[config.mk]
export PLATFORM = asap7
export DESIGN_NAME = seq_datapath
export DESIGN_NICKNAME = d
export VERILOG_FILES = /design/src/rtl/dp_pkg.sv /design/src/rtl/dp_regfile.sv /design/src/rtl/seq_datapath.sv
export SDC_FILE = /design/constraint.sdc
export NUM_CORES = 1
export LEC_CHECK = 0
export ABC_AREA = 1
export BUFFER_PORTS_ARGS = -buffer_cell BUFx4_ASAP7_75t_R
export CAP_MARGIN = 10
export CORE_UTILIZATION = 60
export CORNER = WC
export CTS_CLUSTER_DIAMETER = 30
export DETAILED_ROUTE_END_ITERATION = 10
export GPL_ROUTABILITY_DRIVEN = 0
export PLACE_DENSITY_LB_ADDON = 0.15
export SYNTH_ARGS = -nofsm -noshare
export SYNTH_HDL_FRONTEND = slang
export SYNTH_SLANG_ARGS = --single-unit
[constraint.sdc]
# times in ps, capacitances in fF
create_clock -name clk -period 1795 [get_ports clk]
set_input_delay 89.75 -clock clk [delete_from_list [all_inputs] [get_ports clk]]
set_output_delay 89.75 -clock clk [all_outputs]
set_load 2 [all_outputs]
[src/rtl/dp_pkg.sv]
// Shared types for the self-sequencing datapath: opcodes, shifts,
// ALU operations, FSM states and the immediate sign-extension helper.
package dp_pkg;

    localparam int SEXT_W = 64;

    typedef enum logic [2:0] {
        OP_MOVI = 3'b000,
        OP_MOV  = 3'b001,
        OP_ADD  = 3'b010,
        OP_CMP  = 3'b011,
        OP_AND  = 3'b100,
        OP_MVN  = 3'b101,
        OP_NOP6 = 3'b110,
        OP_NOP7 = 3'b111
    } op_e;

    typedef enum logic [1:0] {
        SH_NONE = 2'b00,
        SH_LSL1 = 2'b01,
        SH_LSR1 = 2'b10,
        SH_ASR1 = 2'b11
    } shift_e;

    typedef enum logic [1:0] {
        ALU_ADD,
        ALU_SUB,
        ALU_AND,
        ALU_MVN
    } alu_op_e;

    typedef enum logic [2:0] {
        S_IDLE,
        S_LOAD_A,
        S_LOAD_B,
        S_EXEC,
        S_WB
    } state_e;

    // imm holds imm_w meaningful bits (imm_w < SEXT_W); callers truncate.
    function automatic logic [SEXT_W-1:0] sext_imm(
        input logic [SEXT_W-1:0] imm,
        input logic [5:0]        imm_w
    );
        logic [SEXT_W-1:0] hi;
        hi = {SEXT_W{1'b1}} << imm_w;
        return imm[imm_w - 6'd1] ? (imm | hi) : (imm & ~hi);
    endfunction

endpackage

[src/rtl/dp_regfile.sv]
// General register file: one synchronous write port cleared by reset,
// one combinational operand read port and one combinational debug port.
module dp_regfile #(
    parameter  int WIDTH = 16,
    parameter  int NREGS = 8,
    localparam int RW    = $clog2(NREGS)
) (
    input  logic             clk,
    input  logic             reset,
    input  logic             we,
    input  logic [RW-1:0]    waddr,
    input  logic [WIDTH-1:0] wdata,
    input  logic [RW-1:0]    raddr,
    output logic [WIDTH-1:0] rdata,
    input  logic [RW-1:0]    dbg_addr,
    output logic [WIDTH-1:0] dbg_data
);

    logic [WIDTH-1:0] regs [NREGS];

    always_ff @(posedge clk) begin
        if (reset) begin
            for (int i = 0; i < NREGS; i++) begin
                regs[i] <= '0;
            end
        end else if (we) begin
            regs[waddr] <= wdata;
        end
    end

    assign rdata    = regs[raddr];
    assign dbg_data = regs[dbg_addr];

endmodule

[src/rtl/seq_datapath.sv]
// Self-sequencing register datapath: one command per handshake, walked
// through operand load, execute and writeback by an internal FSM.
module seq_datapath
    import dp_pkg::*;
#(
    parameter  int WIDTH = 16,
    parameter  int NREGS = 8,
    parameter  int IMM_W = 8,
    localparam int RW    = $clog2(NREGS)
) (
    input  logic             clk,
    input  logic             reset,
    input  logic             cmd_valid,
    output logic             cmd_ready,
    input  logic [2:0]       cmd_op,
    input  logic [RW-1:0]    cmd_rd,
    input  logic [RW-1:0]    cmd_rn,
    input  logic [RW-1:0]    cmd_rm,
    input  logic [1:0]       cmd_shift,
    input  logic [IMM_W-1:0] cmd_imm,
    output logic             done,
    output logic [WIDTH-1:0] result,
    output logic [2:0]       status,
    input  logic [RW-1:0]    dbg_addr,
    output logic [WIDTH-1:0] dbg_data
);

    typedef struct packed {
        op_e              op;
        logic [RW-1:0]    rd;
        logic [RW-1:0]    rn;
        logic [RW-1:0]    rm;
        shift_e           shift;
        logic [IMM_W-1:0] imm;
    } cmd_t;

    state_e           state;
    state_e           state_nxt;
    cmd_t             cq;
    logic [WIDTH-1:0] a_q;
    logic [WIDTH-1:0] b_q;
    logic [WIDTH-1:0] c_q;
    logic [2:0]       status_q;

    logic             accept;
    logic             rf_we;
    logic [RW-1:0]    rf_raddr;
    logic [WIDTH-1:0] rf_rdata;

    logic             sel_a;
    alu_op_e          alu_op;
    logic [WIDTH-1:0] b_sh;
    logic [WIDTH-1:0] imm_sext;
    logic [WIDTH-1:0] alu_a;
    logic [WIDTH-1:0] alu_b;
    logic [WIDTH-1:0] alu_out;
    logic             flag_n;
    logic             flag_v;
    logic             flag_z;

    assign accept = cmd_valid && cmd_ready;

    always_ff @(posedge clk) begin
        if (reset) begin
            state <= S_IDLE;
        end else begin
            state <= state_nxt;
        end
    end

    always_comb begin
        state_nxt = state;
        unique case (state)
            S_IDLE: begin
                if (accept) begin
                    unique case (op_e'(cmd_op))
                        OP_ADD, OP_AND, OP_CMP: state_nxt = S_LOAD_A;
                        OP_MOV, OP_MVN:         state_nxt = S_LOAD_B;
                        OP_MOVI:                state_nxt = S_EXEC;
                        default:                state_nxt = S_WB;
                    endcase
                end
            end
            S_LOAD_A: state_nxt = S_LOAD_B;
            S_LOAD_B: state_nxt = S_EXEC;
            S_EXEC:   state_nxt = S_WB;
            S_WB:     state_nxt = S_IDLE;
            default:  state_nxt = S_IDLE;
        endcase
    end

    // Reset gates the handshake outputs so an aborted command never retires.
    always_comb begin
        cmd_ready = 1'b0;
        done      = 1'b0;
        rf_we     = 1'b0;
        unique case (state)
            S_IDLE: cmd_ready = !reset;
            S_WB: begin
                done  = !reset;
                rf_we = !reset && (cq.op inside
                        {OP_MOVI, OP_MOV, OP_ADD, OP_AND, OP_MVN});
            end
            default: ;
        endcase
    end

    always_ff @(posedge clk) begin
        if (reset) begin
            cq       <= '0;
            a_q      <= '0;
            b_q      <= '0;
            c_q      <= '0;
            status_q <= '0;
        end else begin
            if (accept) begin
                cq <= '{op:    op_e'(cmd_op),
                        rd:    cmd_rd,
                        rn:    cmd_rn,
                        rm:    cmd_rm,
                        shift: shift_e'(cmd_shift),
                        imm:   cmd_imm};
            end
            if (state == S_LOAD_A) begin
                a_q <= rf_rdata;
            end
            if (state == S_LOAD_B) begin
                b_q <= rf_rdata;
            end
            if (state == S_EXEC) begin
                c_q <= alu_out;
                if (cq.op == OP_CMP) begin
                    status_q <= {flag_n, flag_v, flag_z};
                end
            end
        end
    end

    assign rf_raddr = (state == S_LOAD_A) ? cq.rn : cq.rm;

    dp_regfile #(
        .WIDTH (WIDTH),
        .NREGS (NREGS)
    ) u_regfile (
        .clk      (clk),
        .reset    (reset),
        .we       (rf_we),
        .waddr    (cq.rd),
        .wdata    (c_q),
        .raddr    (rf_raddr),
        .rdata    (rf_rdata),
        .dbg_addr (dbg_addr),
        .dbg_data (dbg_data)
    );

    always_comb begin
        b_sh = b_q;
        unique case (cq.shift)
            SH_NONE: b_sh = b_q;
            SH_LSL1: b_sh = {b_q[WIDTH-2:0], 1'b0};
            SH_LSR1: b_sh = {1'b0, b_q[WIDTH-1:1]};
            SH_ASR1: b_sh = {b_q[WIDTH-1], b_q[WIDTH-1:1]};
        endcase
    end

    assign imm_sext = WIDTH'(sext_imm(SEXT_W'(cq.imm), 6'(IMM_W)));
    assign sel_a    = cq.op inside {OP_ADD, OP_CMP, OP_AND};
    assign alu_a    = sel_a ? a_q : '0;
    assign alu_b    = (cq.op == OP_MOVI) ? imm_sext : b_sh;

    always_comb begin
        alu_op = ALU_ADD;
        unique case (1'b1)
            cq.op == OP_CMP: alu_op = ALU_SUB;
            cq.op == OP_AND: alu_op = ALU_AND;
            cq.op == OP_MVN: alu_op = ALU_MVN;
            default:         alu_op = ALU_ADD;
        endcase
    end

    always_comb begin
        alu_out = '0;
        unique case (alu_op)
            ALU_ADD: alu_out = alu_a + alu_b;
            ALU_SUB: alu_out = alu_a - alu_b;
            ALU_AND: alu_out = alu_a & alu_b;
            ALU_MVN: alu_out = ~alu_b;
        endcase
    end

    // V is the signed-overflow rule for A-B; only CMP latches the flags.
    assign flag_n = alu_out[WIDTH-1];
    assign flag_z = (alu_out == '0);
    assign flag_v = (alu_a[WIDTH-1] ^ alu_b[WIDTH-1]) &
                    (alu_out[WIDTH-1] ^ alu_a[WIDTH-1]);

    assign result = c_q;
    assign status = status_q;

endmodule

### Yosys cells after proc, flatten, opt, wreduce, memory -nomap -nowiden

Memories as Yosys holds them, arrays and structs flattened.
Index checks and enable logic that the tools add are counted.

* register bits after elaboration: 76
* RAM bits: 128
* input port bits: 28
* output and inout bits: 37
* word-level logic and storage cells: 76
* memories kept: 1

Memories
* u_regfile.regs: depth 8, width 16, rd ports 2, clocked after Yosys merged registers in 0, write ports 8, line dp_regfile.sv:19 `logic [WIDTH-1:0] regs [NREGS];`

* $add $sub $neg: 2
* equality and inequality tests: 21
* muxes and demuxes: 21
* bitwise operators: 5
* reductions and logical operators: 15

Operators by type and width (count)
* $pmux W16 S4: 2
* $mux W16: 4
* $eq A3 B2 Y1 const B: 6
* $add A16 B16 Y16: 1
* $and A16 B16 Y16: 1
* $logic_not A16 Y1: 1
* $not A16 Y16: 1
* $reduce_or A16 Y1: 1
* $sub A16 B16 Y16: 1
* $eq A3 B3 Y1 const B: 5
* $pmux W3 S4: 1
* $eq A3 B1 Y1 const B: 3
* $logic_not A3 Y1: 3
* $mux W1: 9
* $mux W3: 3
* $pmux W3 S3: 1
* $eq A2 B2 Y1 const B: 4
* $pmux W2 S3: 1
* $reduce_bool A5 Y1: 1
* $eq A2 B1 Y1 const B: 2
* $logic_not A2 Y1: 2
* $reduce_bool A3 Y1: 1
* $reduce_or A3 Y1: 1
* $logic_and A1 B1 Y1: 2
* 6 further kinds: 7

### Logic depth before layout (Yosys ltp)

Gate-level depths: netlist of the first run.

* depth after elaboration: 9
* mapped depth: 25
* depth with buffers taken out: 24

### By module

From an unflattened synthesis of the first run, not the netlist that was laid out.

* cells, all modules: 1741
* area, all modules: 219.750 µm²

By module, submodules not included
* dp_regfile: times used 1, cells an instance 900, area each 126.044 µm², seq. area each 37.325 µm²
* seq_datapath: times used 1, cells an instance 841, area each 93.706 µm², seq. area each 22.162 µm²

### Worst setup path after synthesis of the first run

No wires, ideal clock.

* kind: reg2reg
* start: reg cq[20] (netlist bit)
* end: reg status_q[0], in the netlist status[0]
* data arrival time: 987.3 ps
* required time: 1784.2 ps
* setup slack: 796.9 ps
* stages on the path, launching flop included: 26
* cells stage by stage: DFFHQNx1 -> INVx1 -> NOR2x1 -> NAND2x1 -> OA21x2 -> BUFx3 -> BUFx3 -> OA21x2 -> FAx1 -> INVx1 -> FAx1 -> FAx1 -> INVx1 -> AO32x1 -> AO21x1 -> NOR2x1 -> NAND3x1 -> NOR2x1 -> NAND2x1 -> NOR2x1 -> NAND2x1 -> NOR3x1 -> NAND3x1 -> NOR2x1 -> NAND2x1 -> AOI21x1

* longest elaborated chain between the ends: 6

Ends and longest elaborated chain
* start: declaration: line seq_datapath.sv:39 `cmd_t cq;`
* start signal: assignment: line seq_datapath.sv:117 `cq <= '{op: op_e'(cmd_op),`
* $eq A3 B2 Y1 (tied with other cells): line seq_datapath.sv:167 `assign sel_a = cq.op inside {OP_ADD, OP_CMP, OP_AND};`
* $reduce_bool A3 Y1: line seq_datapath.sv:167
* $mux W16: line seq_datapath.sv:168 `assign alu_a = sel_a ? a_q : '0;`
* $sub A16 B16 Y16 (tied with other cells): line seq_datapath.sv:185 `ALU_SUB: alu_out = alu_a - alu_b;`
* $pmux W16 S4: line seq_datapath.sv:183 `unique case (alu_op)`
* $logic_not A16 Y1: line seq_datapath.sv:193 `assign flag_z = (alu_out == '0);`
* end signal: assignment: line seq_datapath.sv:133 `status_q <= {flag_n, flag_v, flag_z};`
* end: declaration: line seq_datapath.sv:43 `logic [2:0] status_q;`

Several ways; a longest one is shown, not always the timed one.
A chain may end at the register's enable or synchronous reset.

### Worst setup path in the final report of the first run

Ends and elaborated chain as after synthesis.

==> results of run 1 <==
==> power by group <==
group / internal (mW) / switching, mW / total, mW
Combinational: 0.0480 / 0.0746 / 0.125
Sequential: 0.112 / 0.00414 / 0.117
Clock: 0.0553 / 0.0381 / 0.0936
==> state kept, by name, summed over array words and instances (netlist names) <==
name	flops
a_q	16
b_q	16
cq	22
result	16
state	3
status	3
u_regfile.regs	128
==> worst max-delay path, stage by stage, from the launching register on <==
cell      delay, ps
DFFHQNx1        116
INVx1            61
NOR2x1           74
NAND2x1         113
OA21x2          118
INVx1            54
NAND2x1          35
FAx1             31
INVx1            27
FAx1             49
FAx1            130
INVx1            20
AO32x1           38
AO21x1           33
NOR2x1           22
NAND3x1          36
NOR2x1           27
NAND2x1          25
NOR2x1           22
NAND2x1          24
NOR3x1           30
NAND3x1          25
NOR2x1           23
NAND2x1          19
AOI21x1          15
==> cells in the mapped netlist (14+ instances only) <==
cell        n
NAND3x1    19
OA21x2    115
AO21x1    273
NOR2x1     66
OAI21x1    94
AOI21x1    97
NAND2x1    90
OA211x2    14
DFFHQNx1  204
AND2x2     36
INVx1     241
BUFx2     246
AO32x1    147
==> worst paths after layout <==
kind | to | slack (ps) | depth (start not counted)
worst max-delay path | status[0] | 602 | 24
worst min-delay path | cq[18] | 20 | 3
worst max register to register | status[0] | 602 | 24
worst min register to register | cq[7] | 89 | 1
==> layout make-up <==
class / count / share of cell area
Timing Repair Buffer: 100 / 0.0466
Clock inverter: 1 / 0.000366
Clock buffer: 44 / 0.0341
Inverter: 250 / 0.0563
Multi-Input combinational cell: 1039 / 0.545
Sequential cell: 204 / 0.299
Tap cell: 132 / 0.0193
==> cell families after synthesis <==
group,count (synthesis),share of synthesized area
compound gates,751,0.395
buf+inv,503,0.151
simple gates,272,0.139
flops,204,0.300
xor+xnor,12,0.00980
fa+ha+maj,4,0.00376
==> routing by layer <==
| layer | global-route usage | share of wire | vias up |
|---|---|---|---|
| M1 | - | - | 5611 |
| M2 | 0.322 | 0.36 | 8077 |
| M3 | 0.279 | 0.50 | 995 |
| M4 | 0.0252 | 0.12 | 81 |
| M5 | 0.0156 | 0.017 | 0 |
| M6 | 0 | 0 | 0 |
| M7 | 0 | 0 | - |
==> per-stage QoR <==
step	instances	hold slack (ps)
5_1_grt	1770	8.05
6_report	1770	20.1
3_3_place_gp	1703	88.9
2_1_floorplan	1746	85.6
3_5_place_dp	1703	89.0
4_1_cts	1758	1.93
==> repair_timing <==
action                                 in CTS  in global routing
hold buffers                               10                 12
endpoints found under the hold margin      10                 12
setup buffers                               0                  0
==> run summary, run 1 <==
drt wl/cell - 2.58 um
area grow syn2layout - 0.611%
crit path capture type - flip-flop
Seq/Total Area, Yosys - 0.300
FFs w/ async S/R, synth - 0
warnings from Yosys - 1
most frequent cells in the layout - AO21x1 (273), INVx1 (236), DFFHQNx1 (204)
final hold viol count - 0
fin crit share - 0.664
CP required - 1920 ps
# diodes - 0
Layout Nets - 1652
fillers - 1802
final global-route overflow total - 0
relative slew slack - 0.155
via count - 14800
ys flop type - DFFHQNx1
post-route ant nets - 0
fin util - 0.618
Storage cell area - 59.5 um^2
post-cts sizing count - 0
H-Tree Depth - 1
CTS tree - done
M4 wire len - 532 um
Place WS - 619 ps
Pre-antenna DRT Iters - 4
Pwr Density - 1680 nW/um^2
Num CTS Buffers - 26
Hold Path Class - in2reg
Starting Density - 0.614
IO Count - 65
Row Count - 66
FF-to-FF Start - cq[20]
final setup vio count - 0
post-DP HPWL - 2980 um
fmax - 0.839 GHz
actual slew at the worst max-slew pin - 270 ps
port buffer count - 64
Pwr Total - 0.335 mW
critical path arrival - 1318 ps
clock skew - 12.9 ps
first-pass GRT wire length - 7000 um
RSZ-0062 raised after global routing - no
status - finished clean
Pins Over Slew Limit - 0
post-synth cell types - 37
number of max-cap violations - 0
syn_area_per_cell - 0.113 um^2
largest fanout on the critical path - 17
CTS max path bufs - 3
clock-pin slew on the worst setup and hold paths - 23 ps
crit path from - cq[20]
Design Area, Final - 199 um^2
core area - 322 um^2
overall routing resource usage - 0.133
synth top area cells - DFFHQNx1 (30%), AO21x1 (12%), BUFx2 (9.1%)
Worst setup SP type - flip-flop
Setup WS post-layout - 602 ps
Initial DRC Count - 301
HP Start - cmd_rd[2]
vias in the first global route - 12900
synthesized cell area - 198 um^2
Fin Setup TNS - 0 ps
Root Buffer - BUFx4
DP Area - 191 um^2
syn nets - 1777
clock sink count - 204
Synth area leader - DFFHQNx1
largest net degree at the start of global routing - 69
share of layout cells above drive strength 1 - 0.226
Synth top area share - 0.300
maximum vdd ir drop - 685 uV
crit path time final - 1193 ps
routed wl M3 - 2300 um
most common cell after layout, fill and taps aside - AO21x1
DRC viols - 0
Post-Syn Instances - 1746
die area - 407 um^2
Die Wd - 20.2 um
cell leakage power - 2510 nW
routed wire length - 4560 um
die height - 20.2 um
footprint of the multi-input gates - 108 um^2
worst skew pair latency - 144 ps
post-DR vias/cell - 8.34
crit path kind - reg2reg
flops & latches, synth - 204
wire length on M2 - 1650 um
No activity file was read; power rests on OpenSTA's default activity.
==> run 2, diff against run 1 <==
==> constraint.sdc (replaced) <==
# times in ps, capacitances in fF
create_clock -name clk -period 1175 [get_ports clk]
set_input_delay 58.75 -clock clk [delete_from_list [all_inputs] [get_ports clk]]
set_output_delay 58.75 -clock clk [all_outputs]
set_load 2 [all_outputs]
==> run 2 against run 1 <==
Against the previous run: count of clock-buffer cells in the layout is the same; clock power grew 52%; flip-flop and latch count is the same; via count grew 0.13%; die area is the same; critical path type unchanged.
==> run summary, run 2 (synthesis results as in run 1) <==
status - finished clean
Largest regs - u_regfile.regs x128, cq x22
RSZ-0062 raised after global routing - no
maximum vdd ir drop - 881 uV
overall routing resource usage - 0.133
H-Tree Depth - 1
Pre-antenna DRT Iters - 4
critical path arrival - 1172 ps
Row Count - 66
switch share - 0.350
fillers - 1778
Num CTS Buffers - 26
Buffers & Inverters on Critical Path - 2
cell leakage power - 2540 nW
FF-to-FF Start - cq[20]
CP max-delay cell - FAx1
port buffer count - 64
# diodes - 0
DRC viols - 0
Pwr Total - 0.510 mW
Logic pwr share - 0.373
largest net degree at the start of global routing - 66
clock-pin slew on the worst setup and hold paths - 23 ps
via count - 14800
CP peak stage delay - 127 ps
final global-route overflow total - 0
clock skew - 13.5 ps
CP top delay family - simple AND/OR/NAND/NOR gates
clock sink count - 204
vias in the first global route - 13400
IO Count - 65
largest fanout on the critical path - 13
post-DR vias/cell - 8.23
Hold Path Class - in2reg
Die Wd - 20.2 um
hold slack - 7.10 ps
CTS tree - done
P_sw - 0.179 mW
share of power burned in the clock network - 0.278
die height - 20.2 um
Pins Over Slew Limit - 0
max FFs per register - 128
reg2reg setup slack - 129 ps
CP required - 1300 ps
sequential share of power - 0.349
first-pass GRT wire length - 7060 um
worst path cell trace - NAND3x2 > INVx4 > NAND2x1 > OAI21x1 > NAND2x2 > NAND2x1 > XOR2x2 > FAx1 > FAx1 > INVx1 > AO32x1 > AO21x1 > NOR2x1 > NAND3x1 > NOR2x1 > NAND2x1 > NOR2x1 > NAND2x1 > NOR3x1 > NAND3x1 > NOR2x1 > NAND2x1 > AOI21x1
area grow syn2layout - 1.58%
CTS max path bufs - 3
crit path time final - 1046 ps
cell mode on critical path - NAND2x1
final setup vio count - 0
HP Start - cmd_op[2]
share of layout cells above drive strength 1 - 0.239
fmax - 0.956 GHz
core area - 322 um^2
actual slew at the worst max-slew pin - 287 ps
routed wire length - 4560 um
die area - 407 um^2
crit path kind - reg2reg
Largest Register - u_regfile.regs
Fin Setup TNS - 0 ps
crit path from - cq[20]
worst skew pair latency - 146 ps
most common cell after layout, fill and taps aside - AO21x1
Starting Density - 0.614
Worst setup SP type - flip-flop
final hold viol count - 0
fin util - 0.624
number of max-cap violations - 0
relative slew slack - 0.102
internal power - 0.329 mW
Storage cell area - 59.5 um^2
Layout Nets - 1679
footprint of the multi-input gates - 108 um^2
most frequent cells in the layout - AO21x1 (273), INVx1 (236), DFFHQNx1 (204)
post-route ant nets - 0
Initial DRC Count - 446
Root Buffer - BUFx4
crit path capture type - flip-flop
fin crit share - 0.890
Pwr Density - 2540 nW/um^2
drt wl/cell - 2.54 um
post-DP HPWL - 2970 um
[run 2: layout make-up]
type	count	area share
Timing Repair Buffer	127	0.0558
Tap cell	132	0.0191
Sequential cell	204	0.296
Clock inverter	1	0.000363
Inverter	250	0.0558
Clock buffer	44	0.0336
Multi-Input combinational cell	1039	0.540
[run 2: metal layers]
layer	routed length, um	part of all wire	track usage	up-vias
M5	63	0.014	0.0136	0
M3	2280	0.50	0.284	959
M4	540	0.12	0.0306	71
M7	0	0	0	-
M6	0	0	0	0
M2	1670	0.37	0.316	8088
M1	-	-	-	5665
[run 2: worst paths after layout]
check                    to  depth (start not counted)
hold / removal     state[1]                          5
hold reg to reg      a_q[1]                          2
setup reg to reg  status[0]                         23
setup / recovery  status[0]                         23
[run 2: metrics by stage]
stage	setup slack (ps)	instance area [um^2]	cells
after global routing	81.1	201	1797
after CTS	132	201	1797
after detailed placement	150	191	1708
after floorplan	177	198	1746
final	129	201	1797
after global placement	164	191	1708
[run 2: power groups by stage]
stage | clock, mW | combinational (mW) | sequential (mW)
6_report | 0.142 | 0.190 | 0.178
5_1_grt | 0.148 | 0.198 | 0.178
4_1_cts | 0.142 | 0.190 | 0.178
3_5_place_dp | 0 | 0.187 | 0.184
3_3_place_gp | 0 | 0.186 | 0.184
2_1_floorplan | 0 | 0.168 | 0.182
[run 2: what timing repair did]
action,CTS,global route
hold buffers,44,0
setup endpoints to repair,0,0
resized for setup,0,0
setup buffers,0,0
hold endpoints to repair,23,0
[run 2: worst reg2reg max path, stage by stage (launching register included)]
cell,delay (ps)
DFFHQNx1,116
NAND3x2,99
INVx4,68
NAND2x1,36
OAI21x1,40
NAND2x2,46
NAND2x1,23
XOR2x2,59
FAx1,48
FAx1,127
INVx1,20
AO32x1,38
AO21x1,33
NOR2x1,22
NAND3x1,36
NOR2x1,28
NAND2x1,25
NOR2x1,22
NAND2x1,25
NOR3x1,33
NAND3x1,26
NOR2x1,23
NAND2x1,19
AOI21x1,15
==> run 3, diff against run 2 <==
--- a/config.mk
+++ b/config.mk
@@ -5,7 +5,6 @@
 export SDC_FILE = /design/constraint.sdc
 export NUM_CORES = 1
 export LEC_CHECK = 0
-export ABC_AREA = 1
 export BUFFER_PORTS_ARGS = -buffer_cell BUFx4_ASAP7_75t_R
 export CAP_MARGIN = 10
 export CORE_UTILIZATION = 60
==> run 3 against run 2 <==
Against the previous run: final cell count shrank 0.50%; sequential power is essentially flat; via count grew 3.0%; synthesized cell count shrank 4.2%; sequential share of layout area shrank 0.83 points; largest cell class unchanged; largest power group unchanged; highest routed layer is now M7.
==> run summary, run 3 <==
status - finished clean
crit path time final - 1026 ps
wire length on M2 - 1760 um
synth top area cells - DFFHQNx1 (30%), OA211x2 (11%), OAI21x1 (9.9%)
CP required - 1297 ps
post-DR vias/cell - 8.51
most frequent cells in the layout - DFFHQNx1 (204), OA211x2 (193), OR3x1 (192)
warnings from Yosys - 1
vias in the first global route - 13300
final global-route overflow total - 0
RSZ-0062 raised after global routing - no
DRC viols - 0
hold slack - 18.3 ps
fillers - 1728
routed wire length - 4820 um
Worst setup SP type - flip-flop
Fin Setup TNS - 0 ps
FFs w/ async S/R, synth - 0
fin crit share - 0.874
Synth area leader - DFFHQNx1
Synth top cells by count - DFFHQNx1 (204), BUFx2 (196), OA211x2 (193), OR3x1 (192), NAND2x1 (185)
Num CTS Buffers - 27
top-count cell post-synth - DFFHQNx1
IO Count - 65
fmax - 0.974 GHz
syn nets - 1703
maximum vdd ir drop - 751 uV
synthesized cell area - 199 um^2
Die Wd - 20.2 um
footprint of the multi-input gates - 119 um^2
Layout Nets - 1665
area grow syn2layout - 3.71%
CP peak stage delay - 104 ps
Post-Syn Instances - 1672
relative slew slack - 0.119
drt wl/cell - 2.70 um
die height - 20.2 um
share of layout cells above drive strength 1 - 0.350
CP max-delay cell - DFFHQNx1
crit path kind - reg2reg
Storage cell area - 59.5 um^2
Root Buffer - BUFx4
Starting Density - 0.606
clock skew - 12.2 ps
port buffer count - 64
Row Count - 67
largest fanout on the critical path - 19
critical path arrival - 1149 ps
Seq/Total Area, Yosys - 0.298
clock sink count - 204
Hold Path Class - in2reg
worst skew pair latency - 148 ps
ys flop type - DFFHQNx1
largest net degree at the start of global routing - 84
Largest Register - u_regfile.regs
Pwr Density - 2450 nW/um^2
post-cts sizing count - 0
Pins Over Slew Limit - 0
DP Area - 197 um^2
via count - 15200
CTS tree - done
core area - 329 um^2
most common cell after layout, fill and taps aside - DFFHQNx1
post-route ant nets - 0
CTS max path bufs - 3
max FFs per register - 128
H-Tree Depth - 1
Largest regs - u_regfile.regs x128, cq x22
fin util - 0.628
actual slew at the worst max-slew pin - 282 ps
Design Area, Final - 207 um^2
Pre-antenna DRT Iters - 6
# diodes - 0
worst path cell trace - BUFx2 > INVx2 > AO21x1 > AOI21x1 > AND2x2 > XNOR2x2 > FAx1 > FAx1 > MAJx2 > MAJx2 > OR5x1 > AND4x1 > XNOR2x2 > OA211x2 > AND5x1 > AND5x1 > AO21x2
die area - 409 um^2
crit path capture type - flip-flop
first-pass GRT wire length - 7170 um
cell leakage power - 2700 nW
clock-pin slew on the worst setup and hold paths - 24 ps
Initial DRC Count - 373
flops & latches, synth - 204
final hold viol count - 0
M4 wire len - 618 um
post-synth cell types - 46
routed wl M3 - 2340 um
final setup vio count - 0
post-DP HPWL - 3120 um
Synth top area share - 0.298
syn_area_per_cell - 0.119 um^2
overall routing resource usage - 0.138
number of max-cap violations - 0
run 3: changes by cell type after synthesis, moves of 74 or more:
cell     delta
AO21x1    -195
OR3x1     +182
OA211x2   +179
AO32x1    -147
INVx1     -115
NAND2x1    +95
OAI21x1    +75
OA21x2     -74
run 3: logic make-up after synthesis:
| family | count (synthesis) | share of synthesized area |
|---|---|---|
| xor+xnor | 29 | 0.0235 |
| flops | 204 | 0.298 |
| compound gates | 551 | 0.319 |
| fa+ha+maj | 12 | 0.00899 |
| simple gates | 540 | 0.244 |
| buf+inv | 336 | 0.106 |
run 3: routing by layer:
layer / up-vias / part of all wire / track usage
M7: - / 0.0023 / 0.00318
M6: 4 / 0.00041 / 0.000927
M5: 5 / 0.019 / 0.0187
M4: 92 / 0.13 / 0.0350
M3: 1077 / 0.48 / 0.281
M2: 8365 / 0.36 / 0.330
M1: 5680 / - / -
run 3: repair_timing:
item,in CTS,in global routing
setup buffers,0,0
hold buffers,43,4
hold endpoints to repair,24,4
run 3: worst paths after layout:
| check | startpoint | end | slack, ps | depth (start not counted) |
|---|---|---|---|---|
| worst max-delay path | cq[9] | status[0] | 149 | 17 |
| worst min-delay path | cmd_valid | cq[8] | 18 | 3 |
| worst max register to register | cq[9] | status[0] | 149 | 17 |
| worst min register to register | status[2] | status[2] | 89 | 1 |
run 3: power breakdown:
part | switching, mW | total, mW | internal, mW
registers | 0.00832 | 0.180 | 0.171
logic | 0.0967 | 0.186 | 0.0874
clock network | 0.0597 | 0.140 | 0.0807
total | 0.165 | 0.506 | 0.339
run 3: final cells by class:
cell class / instances / share of cell area
Clock inverter: 2 / 0.000705
Sequential cell: 204 / 0.288
Timing Repair Buffer: 140 / 0.0588
Inverter: 129 / 0.0276
Multi-Input combinational cell: 1132 / 0.574
Tap cell: 134 / 0.0189
Clock buffer: 47 / 0.0320
run 3: critical path, delay by kind of cell, from the launching register on:
family	cells	cell delay, ps
simple gates	5	267
fa+ha+maj	4	213
xor+xnor	2	105
compound gates	4	165
buf+inv	2	141
flops	1	104
run 3: stage by stage:
step                      std cells  setup slack [ps]  power (mW)
after floorplan                1672               167       0.349
after global placement         1692               167       0.366
after detailed placement       1692               160       0.368
after CTS                      1784               154       0.504
after global routing           1788               117       0.519
final                          1788               149       0.506
